`config.mk`:
```
export PLATFORM = asap7
export DESIGN_NAME = serial_addsub_ctrl_flat
export DESIGN_NICKNAME = d
export VERILOG_FILES = /design/src/rtl/serial_addsub_ctrl_pkg.sv /design/src/rtl/serial_addsub_ctrl_if.sv /design/src/rtl/serial_addsub_ctrl_add1b.sv /design/src/rtl/serial_addsub_ctrl.sv /design/src/flat_wrapper.sv
export SDC_FILE = /design/constraint.sdc
export NUM_CORES = 1
export LEC_CHECK = 0
export ABC_CLOCK_PERIOD_IN_PS = 1050
export BUFFER_PORTS_ARGS = -buffer_cell BUFx2_ASAP7_75t_R
export CAP_MARGIN = 40
export CORE_MARGIN = 1
export CORE_UTILIZATION = 40
export CORNER = WC
export CTS_BUF_LIST = BUFx8_ASAP7_75t_R
export CTS_CLUSTER_SIZE = 25
export DETAILED_ROUTE_END_ITERATION = 16
export PLACE_DENSITY_LB_ADDON = 0.25
export SETUP_SLACK_MARGIN = 50.0
export SLEW_MARGIN = 20
export SYNTH_ARGS = -nofsm -noshare
export SYNTH_HDL_FRONTEND = slang
export SYNTH_SLANG_ARGS = --single-unit
```
`constraint.sdc`:
```
# times in ps, capacitances in fF
create_clock -name clk -period 1050 [get_ports clk]
set_input_delay 105 -clock clk [delete_from_list [all_inputs] [get_ports clk]]
set_output_delay 105 -clock clk [all_outputs]
set_load 0.5 [all_outputs]
```
`src/rtl/serial_addsub_ctrl_pkg.sv`:
```
// Shared definitions for the bit-serial add/subtract unit.
// Holds the controller state encodings and the default datapath width shared with the ALU.
package serial_addsub_ctrl_pkg;

    localparam int unsigned DEFAULT_WIDTH = 16;
    localparam int unsigned DEFAULT_CNT_W = 5;

    typedef enum logic [1:0] {
        ST_IDLE = 2'd0,
        ST_RUN  = 2'd1,
        ST_DONE = 2'd2
    } state_t;

endpackage

```
`src/rtl/serial_addsub_ctrl_if.sv`:
```
// Handshake and operand/result bundle between the ALU control FSM and the serial add/sub unit.
//   master: drives start, sub, a, b; observes busy, done, result, cout, overflow, zero.
//   slave : the serial unit, the mirror image.
interface serial_addsub_ctrl_if
    import serial_addsub_ctrl_pkg::*;
#(
    parameter int unsigned WIDTH = DEFAULT_WIDTH
);
    logic             start;
    logic             sub;
    logic [WIDTH-1:0] a;
    logic [WIDTH-1:0] b;
    logic             busy;
    logic             done;
    logic [WIDTH-1:0] result;
    logic             cout;
    logic             overflow;
    logic             zero;

    modport master (
        output start, sub, a, b,
        input  busy, done, result, cout, overflow, zero
    );

    modport slave (
        input  start, sub, a, b,
        output busy, done, result, cout, overflow, zero
    );
endinterface

```
`src/rtl/serial_addsub_ctrl_add1b.sv`:
```
// add1b: one-bit full adder, the single datapath slice of the serial unit.
//   a, b, ci : addend bits and carry in
//   r, co    : sum bit and carry out
module add1b (
    input  logic a,
    input  logic b,
    input  logic ci,
    output logic co,
    output logic r
);
    assign r  = a ^ b ^ ci;
    assign co = (a & b) | (a & ci) | (b & ci);
endmodule

```
`src/rtl/serial_addsub_ctrl.sv`:
```
// Bit-serial add/subtract controller: runs one add1b slice over WIDTH cycles, LSB first,
// with a registered carry, and presents the result plus flags behind a start/busy/done handshake.
//   clk, reset : rising-edge clock, asynchronous active-high reset
//   bus (slave): start/sub/a/b in; busy/done/result/cout/overflow/zero out (all registered)
module serial_addsub_ctrl
    import serial_addsub_ctrl_pkg::*;
#(
    parameter int unsigned WIDTH = DEFAULT_WIDTH,
    parameter int unsigned CNT_W = DEFAULT_CNT_W
) (
    input  logic                 clk,
    input  logic                 reset,
    serial_addsub_ctrl_if.slave  bus
);
    localparam logic [CNT_W-1:0] LAST_BIT = CNT_W'(WIDTH - 1);

    state_t           state, state_nxt;
    logic [WIDTH-1:0] opa_sr, opa_nxt;
    logic [WIDTH-1:0] opb_sr, opb_nxt;
    logic [WIDTH-1:0] res_sr, res_nxt;
    logic [CNT_W-1:0] count, count_nxt;
    logic             carry, carry_nxt;
    logic             busy_q, busy_nxt;
    logic             done_q, done_nxt;
    logic             cout_q, cout_nxt;
    logic             ovf_q, ovf_nxt;
    logic             zero_q, zero_nxt;
    logic             slice_co, slice_sum;

    add1b u_slice (
        .a  (opa_sr[0]),
        .b  (opb_sr[0]),
        .ci (carry),
        .co (slice_co),
        .r  (slice_sum)
    );

    // State and datapath registers
    always_ff @(posedge clk or posedge reset) begin
        if (reset) begin
            state  <= ST_IDLE;
            opa_sr <= '0;
            opb_sr <= '0;
            res_sr <= '0;
            count  <= '0;
            carry  <= 1'b0;
            busy_q <= 1'b0;
            done_q <= 1'b0;
            cout_q <= 1'b0;
            ovf_q  <= 1'b0;
            zero_q <= 1'b0;
        end else begin
            state  <= state_nxt;
            opa_sr <= opa_nxt;
            opb_sr <= opb_nxt;
            res_sr <= res_nxt;
            count  <= count_nxt;
            carry  <= carry_nxt;
            busy_q <= busy_nxt;
            done_q <= done_nxt;
            cout_q <= cout_nxt;
            ovf_q  <= ovf_nxt;
            zero_q <= zero_nxt;
        end
    end

    // Next-state, datapath and flag logic
    always_comb begin
        state_nxt = state;
        opa_nxt   = opa_sr;
        opb_nxt   = opb_sr;
        res_nxt   = res_sr;
        count_nxt = count;
        carry_nxt = carry;
        busy_nxt  = busy_q;
        done_nxt  = 1'b0;
        cout_nxt  = cout_q;
        ovf_nxt   = ovf_q;
        zero_nxt  = zero_q;

        case (state)
            ST_IDLE, ST_DONE: begin
                if (bus.start) begin
                    // Subtraction is a + ~b + 1: invert b and seed the carry with 1.
                    state_nxt = ST_RUN;
                    opa_nxt   = bus.a;
                    opb_nxt   = bus.sub ? ~bus.b : bus.b;
                    carry_nxt = bus.sub;
                    count_nxt = '0;
                    busy_nxt  = 1'b1;
                end else begin
                    state_nxt = ST_IDLE;
                end
            end
            ST_RUN: begin
                res_nxt   = {slice_sum, res_sr[WIDTH-1:1]};
                opa_nxt   = opa_sr >> 1;
                opb_nxt   = opb_sr >> 1;
                carry_nxt = slice_co;
                count_nxt = count + CNT_W'(1);
                if (count == LAST_BIT) begin
                    // carry still holds the carry into the MSB here
                    state_nxt = ST_DONE;
                    busy_nxt  = 1'b0;
                    done_nxt  = 1'b1;
                    cout_nxt  = slice_co;
                    ovf_nxt   = carry ^ slice_co;
                    zero_nxt  = (res_nxt == '0);
                end
            end
            default: begin
                state_nxt = ST_IDLE;
            end
        endcase
    end

    assign bus.busy     = busy_q;
    assign bus.done     = done_q;
    assign bus.result   = res_sr;
    assign bus.cout     = cout_q;
    assign bus.overflow = ovf_q;
    assign bus.zero     = zero_q;

endmodule
```
`src/flat_wrapper.sv`:
```
// flat-port wrapper written by rule: the top's interface ports become plain ports
module serial_addsub_ctrl_flat import serial_addsub_ctrl_pkg::*;
#(
    parameter int unsigned WIDTH = DEFAULT_WIDTH,
    parameter int unsigned CNT_W = DEFAULT_CNT_W
)
  (clk, reset, bus_start, bus_sub, bus_a, bus_b, bus_busy, bus_done, bus_result, bus_cout, bus_overflow, bus_zero);
  serial_addsub_ctrl_if #(.WIDTH(WIDTH)) bus_i ();
  input  logic clk;
  input  logic reset;
  input wire logic [$bits(bus_i.start)-1:0] bus_start;
  input wire logic [$bits(bus_i.sub)-1:0] bus_sub;
  input wire logic [$bits(bus_i.a)-1:0] bus_a;
  input wire logic [$bits(bus_i.b)-1:0] bus_b;
  output wire logic [$bits(bus_i.busy)-1:0] bus_busy;
  output wire logic [$bits(bus_i.done)-1:0] bus_done;
  output wire logic [$bits(bus_i.result)-1:0] bus_result;
  output wire logic [$bits(bus_i.cout)-1:0] bus_cout;
  output wire logic [$bits(bus_i.overflow)-1:0] bus_overflow;
  output wire logic [$bits(bus_i.zero)-1:0] bus_zero;
  assign bus_i.start = bus_start;
  assign bus_i.sub = bus_sub;
  assign bus_i.a = bus_a;
  assign bus_i.b = bus_b;
  assign bus_busy = bus_i.busy;
  assign bus_done = bus_i.done;
  assign bus_result = bus_i.result;
  assign bus_cout = bus_i.cout;
  assign bus_overflow = bus_i.overflow;
  assign bus_zero = bus_i.zero;
  serial_addsub_ctrl #(.WIDTH(WIDTH), .CNT_W(CNT_W)) u_core (.clk(clk), .reset(reset), .bus(bus_i));
endmodule
```
# Word level (Yosys, flattened, before mapping)

Cells that the tools add are included.

Bitwise operators: 9
Reductions and logical operators: 7
Equality and inequality tests: 5
Multiplexer cells: 17
$add $sub $neg: 1

Operators by type and width:

| operator                                              | number |
|---|---|
| case mux 16 bit (2 select lines)                      | 2 |
| 2-to-1 mux 16 bit                                     | 3 |
| zero test 16 bit                                      | 1 |
| NOT 16 bit                                            | 1 |
| case mux 5 bit (2 select lines)                       | 1 |
| 2-to-1 mux 1 bit                                      | 6 |
| adder 5 x 1 -> 5 bit, second input constant           | 1 |
| == test 5 x 4 -> 1 bit, second input constant         | 1 |
| 2-to-1 mux 5 bit                                      | 1 |
| case mux 1 bit (2 select lines)                       | 2 |
| case mux 2 bit (2 select lines)                       | 1 |
| AND reduction 2 bit                                   | 2 |
| AND 1 bit                                             | 3 |
| AND reduction 3 bit                                   | 1 |
| bitwise XOR 1 bit                                     | 3 |
| == test 2 x 1 -> 1 bit, second input constant         | 1 |
| == test 2 bit, second input constant                  | 1 |
| zero test 2 bit                                       | 1 |
| 2-to-1 mux 2 bit                                      | 1 |
| inequality test 2 x 1 -> 1 bit, second input constant | 1 |
| inequality test 2 bit, second input constant          | 1 |
| bitwise OR 1 bit                                      | 2 |
| nonzero test 2 bit                                    | 1 |
| OR reduction 2 bit                                    | 1 |

Input port bits: 36
Flip-flop bits (word level): 61

# Logic depth before layout (Yosys ltp)

Word-level depth: 4
Mapped depth: 6
Gate-level depth less buffers: 6

# Hierarchy

Synthesis repeated with hierarchy kept, for this count alone.

Cells, all modules: 286
Area, all modules: 44.279 µm²

Modules (own cells, without submodules):

| module             | cells each | area an instance (µm²) | seq. area each (µm²) | times used |
|---|---|---|---|---|
| serial_addsub_ctrl | 283        | 43.930                 | 23.124               | 1 |
| add1b              | 3          | 0.350                  | 0.000                | 1 |

# Worst setup path before layout

No wires, ideal clock.

Path type: reg-to-reg
From: register u_core.carry
To: register u_core.zero_q (netlist: u_core.bus.zero)
Required time: 1016.2 ps
Clock period less this slack: 424.4 ps
Arrival time: 390.6 ps
Cell stages (with the launch flop): 7
Path slack: 625.6 ps
Path buffers: 0
Cell sequence: DFFASRHQNx1 -> INVx1 -> FAx1 -> AND4x1 -> AND5x1 -> AND3x1 -> AO21x2

Word-level cells in the longest chain between the ends: 2

Ends and longest elaborated chain:

| what                   | RTL line                       | text |
|---|---|---|
| start, declared        | serial_addsub_ctrl.sv:22       | `logic carry, carry_nxt;` |
| start signal, assigned | serial_addsub_ctrl.sv:58       | `carry <= carry_nxt;` |
| bitwise XOR 1 bit      | serial_addsub_ctrl_add1b.sv:11 | `assign r = a ^ b ^ ci;` |
| zero test 16 bit       | serial_addsub_ctrl.sv:108      | `zero_nxt = (res_nxt == '0);` |
| end signal, assigned   | serial_addsub_ctrl.sv:63       | `zero_q <= zero_nxt;` |
| end, declared          | serial_addsub_ctrl.sv:27       | `logic zero_q, zero_nxt;` |

Every way passes these cells.
A chain may end at the register's enable or synchronous reset.

# Final worst setup path

From: register u_core.state[1]
To: register u_core.count[1]

Word-level cells in the longest chain between the ends: 4

Ends and longest elaborated chain:

| what                                                                  | RTL line                 | text |
|---|---|---|
| start, declared                                                       | serial_addsub_ctrl.sv:17 | `state_t state, state_nxt;` |
| start signal, assigned                                                | serial_addsub_ctrl.sv:53 | `state <= state_nxt;` |
| == test 2 bit or zero test 2 bit (tied branches)                      | serial_addsub_ctrl.sv:81 | `case (state)` |
| OR reduction 2 bit                                                    | serial_addsub_ctrl.sv:81 |  |
| inequality test 2 bit (no line) or nonzero test 2 bit (tied branches) | -                        |  |
| AND reduction 2 bit (no line)                                         | -                        |  |
| end signal, assigned                                                  | serial_addsub_ctrl.sv:57 | `count <= count_nxt;` |
| end, declared                                                         | serial_addsub_ctrl.sv:21 | `logic [CNT_W-1:0] count, count_nxt;` |

Several ways; a longest one is shown, not always the timed one.

==> summary by stage <==
Outcome
The flow ran to the end, and the final reports show no timing, DRC or antenna violations.

Floorplan
From left edge to right edge, the die measures 12.6 um. The die covers 158 um2. The number of placed I/O pins is 57. The region available for standard cell placement spans 108 um2.

The total number of placement rows is 38. The starting utilization of the core area is 41.5%. The die span in y is 12.6 um.

Placed design
The routability congestion estimate from global placement is 0.527. The count of input and output buffers is 56. The HPWL reported at the end of detailed placement is about 580 um. Including well taps, the total number of placed cells is 452.

The pre-CTS worst setup slack is 488 ps.

Yosys
The post-synthesis share of cell area spent on and, or, nand and nor gates is 9.40%. The adder and majority cell fraction of the synthesized area is 0.455%. Ranked by total cell area, the synthesized netlist is headed by DFFASRHQNx1_ASAP7_75t_R (52%), XNOR2x2_ASAP7_75t_R (6.1%), OA22x2_ASAP7_75t_R (4.6%), OA21x2_ASAP7_75t_R (4.6%), AO32x1_ASAP7_75t_R (4.2%). The xor and xnor area share after synthesis is around 6%. The share of async-settable or async-resettable flops after synthesis is 100%. Each instance of the synthesized netlist takes up on average ~0.16 um2. The cell area that synthesis handed to floorplanning was 44.8 um2. Summing the areas of all compound-gate instances in the mapped netlist gives a little under a quarter of the synthesized area. After synthesis, the largest family of logic cells by area is compound AO/OA/AOI/OAI gates. The number of warnings issued by yosys is 1. The fraction of synthesized cell area taken by the top area cell type is between 50% and 60%. The portion of the post-synthesis area used by sequential elements is 51.6%. The dominant cell type by area after synthesis is DFFASRHQNx1_ASAP7_75t_R. The flip-flop cell with the highest count after synthesis is DFFASRHQNx1_ASAP7_75t_R. The synthesized design contains 61 register bits. The count of mapped cells out of synthesis is 278.

The number of library cell types mapped by synthesis is 32.

Worst setup path
STA classifies the critical path endpoint as a flop. The delay of the slowest cell on the worst path is between 150 and 200 ps. The kind of cell adding the most delay to the critical path is compound AO/OA/AOI/OAI gates. The critical path arrival is between 500 and 600 ps. The master of the slowest instance on the critical path is DFFASRHQNx1_ASAP7_75t_R.

The critical-path maximum fanout is 21. The worst setup path is of the reg -> reg kind. Walking the worst path, the cells encountered are INVx1 > OA21x2 > AO21x1 > OA21x2. The number of buffers and inverters on the critical path is 1. The library cell appearing most often on the critical path is OA21x2_ASAP7_75t_R. The endpoint required time on the critical path is 1096 ps. STA classifies the critical path startpoint as a flop.

Detailed routing
The routed design has 811 um of wire. The detail route stage leaves a number of antenna-violating nets equal to 0. In this run, the number of DRC markers left after iteration 0 of detailed routing was 137. After detailed routing, the average wire length per cell comes to 1.73 um.

The number of iterations in the first detailed-routing pass is 3. The mean number of vias per cell is 6.24. In the routed design, unresolved DRC markers number 0. The number of vias in the routed layout is 2,931.

Timing
The total count of max-transition violations in the final report is 0. Setup total negative slack on the finished layout was measured at 0 ps. Setup repair after global routing left no endpoint under its margin.

The share of the clock period used by the worst path after layout is 49.7%. The final worst setup slack is 528 ps. At the pin with the least slew margin, the transition time is 224 ps.

The worst hold slack is 65.8 ps. The clock period could shrink to 522 ps. Clock skew on the completed layout was measured at 4.34 ps. Setup violations remaining at the end of the flow were counted as 0. The highest achievable clock rate is 1.92 GHz. The number of endpoints with negative hold slack in the final report is 0.

Measured against its own limit, the worst slew margin works out to roughly 30%.

GRT
The total routing usage reported by global routing is 6.41%. The pin count of the biggest net entering global routing is 33. The global-route wire length before repair is around 1300 um. The via count of the first global-routing pass came to about 2.8k. The final global-route overflow total is 0.

Clocking
TritonCTS built the clock tree. Counting the buffers created by CTS gives 9. No sink is reached through more buffers than the 2 on the longest clock path.

Post-CTS repair changed the size of 0 cells. In this run the clock root is driven by a BUFx8_ASAP7_75t_R. The post-CTS setup buffer count is 0. Buffers inserted to repair hold after CTS numbered 0. For the worst-skew pair, the clock arrives at the later sink with an insertion delay of 75 ps. The clock tree synthesis step divided the H-tree into 3 levels. The clock edge transition at the registers on the reported setup and hold paths is 21 ps. The count of clock tree sinks is 61.

Final layout
Compared with the post-synthesis result, the final layout area differs by 21.5%. The post-layout instance count excluding filler cells is 470. Summing all multi-input logic gate instances after layout gives 17.5 um2. Counting the fill cells in the layout gives 551. The count of antenna diodes in the layout is 0. Registers take 23.1 um2.

The final-stage net count is 426. The share of post-route cells with drive strength above 1 is 35.0%.

Power and ir drop
The power density of the placed cells is just under 5000 nW/um2. The worst-case IR drop observed on VDD is 1.59 mV. For this design the static power due to leakage is 477 nW.

Run
The max capacitance violation total is 0.

Min path
The min-delay analysis places its worst path in the category in -> async.
## routing by layer
layer  track usage (%)  wire length [um]
M4                2.74                70
M5                2.98                40
M2                14.8               314
M6                   0                 0
M3                11.4               386
M7                   0                 0
## placed cells by master, fill, tap and decap left out, types with 3 or more instances in the layout
cell and n:
DFFASRHQNx1_ASAP7_75t_R 61, INVx2_ASAP7_75t_R 3, AO21x1_ASAP7_75t_R 20, TIEHIx1_ASAP7_75t_R 61, AO32x1_ASAP7_75t_R 16, BUFx8_ASAP7_75t_R 13
AND3x1_ASAP7_75t_R 4, OA21x2_ASAP7_75t_R 20, OAI21x1_ASAP7_75t_R 16, NAND2x1_ASAP7_75t_R 6, OR3x1_ASAP7_75t_R 15, NOR2x1_ASAP7_75t_R 6
OA22x2_ASAP7_75t_R 14, BUFx2_ASAP7_75t_R 57, AND4x1_ASAP7_75t_R 3, XNOR2x2_ASAP7_75t_R 17, INVx1_ASAP7_75t_R 40
## layout make-up
class / count / share of cell area [%]
Tap cell: 76 / 4.07
Inverter: 42 / 3.45
Sequential cell: 61 / 42.4
Timing Repair Buffer: 61 / 8.54
Clock inverter: 3 / 0.375
Clock buffer: 13 / 4.17
Tie cell: 61 / 4.90
Multi-Input combinational cell: 153 / 32.1
## per-stage QoR
stage               power [mW]  cell area (um2)  utilization, %
CTS                      0.266             54.3            50.2
global route             0.276             54.5            50.4
global placement         0.210             51.5            47.7
floorplan                0.199             47.5               -
detailed placement       0.213             51.8            47.9
finish                   0.266             54.5            50.4
## power breakdown
| group | internal, mW | total [mW] | switching (mW) | leakage (nW) |
|---|---|---|---|---|
| clock | 0.0334 | 0.0533 | 0.0199 | 45.7 |
| sequential | 0.0870 | 0.104 | 0.0164 | 145 |
| combinational | 0.0578 | 0.109 | 0.0506 | 287 |
## sequential cells by signal, summed over array words and instances, names as in the netlist
register,count
u_core.bus.busy,1
u_core.bus.cout,1
u_core.bus.done,1
u_core.bus.overflow,1
u_core.bus.result,16
u_core.bus.zero,1
u_core.carry,1
u_core.count,5
u_core.opa_sr,16
u_core.opb_sr,16
u_core.state,2
## cells in the mapped netlist (2+ instances only)
master	count
AND2x2_ASAP7_75t_R	2
AND3x1_ASAP7_75t_R	4
AND4x1_ASAP7_75t_R	3
AND5x1_ASAP7_75t_R	2
AO21x1_ASAP7_75t_R	20
AO21x2_ASAP7_75t_R	2
AO32x1_ASAP7_75t_R	16
BUFx2_ASAP7_75t_R	7
BUFx3_ASAP7_75t_R	4
BUFx4f_ASAP7_75t_R	3
BUFx6f_ASAP7_75t_R	6
DFFASRHQNx1_ASAP7_75t_R	61
INVx1_ASAP7_75t_R	41
NAND2x1_ASAP7_75t_R	6
NOR2x1_ASAP7_75t_R	6
OA21x2_ASAP7_75t_R	20
OA22x2_ASAP7_75t_R	14
OAI21x1_ASAP7_75t_R	16
OAI22x1_ASAP7_75t_R	2
OR3x1_ASAP7_75t_R	15
XNOR2x2_ASAP7_75t_R	17
## worst paths after layout
path / from / endpoint / slack, ps / depth (start not counted)
min in group clk: bus_a[15] / u_core.opa_sr[15] / 71 / 2
min: reset / u_core.opb_sr[9] / 66 / 2
max reg2reg: u_core.state[1] / u_core.count[1] / 528 / 4
max: u_core.state[1] / u_core.count[1] / 528 / 4
max in group asynchronous: reset / u_core.opb_sr[5] / 799 / 3
min reg2reg: u_core.opb_sr[9] / u_core.opb_sr[9] / 81 / 1
## cell families (layout without fill, tap and decap cells)
family,after synthesis,count (layout)
xor gates and xnor gates,17,17
DFF,61,61
adders and majority gates,1,1
buffers and inverters,63,119
AOI/OAI and AO/OA,92,92
other,1,61
and+or+nand+nor,43,43
## worst reg2reg max path: stages, from the launching register on
cell and delay, ps:
DFFASRHQNx1_ASAP7_75t_R 172, INVx1_ASAP7_75t_R 140, OA21x2_ASAP7_75t_R 110, AO21x1_ASAP7_75t_R 41
OA21x2_ASAP7_75t_R 31
Power figures use the tool's default switching activity.
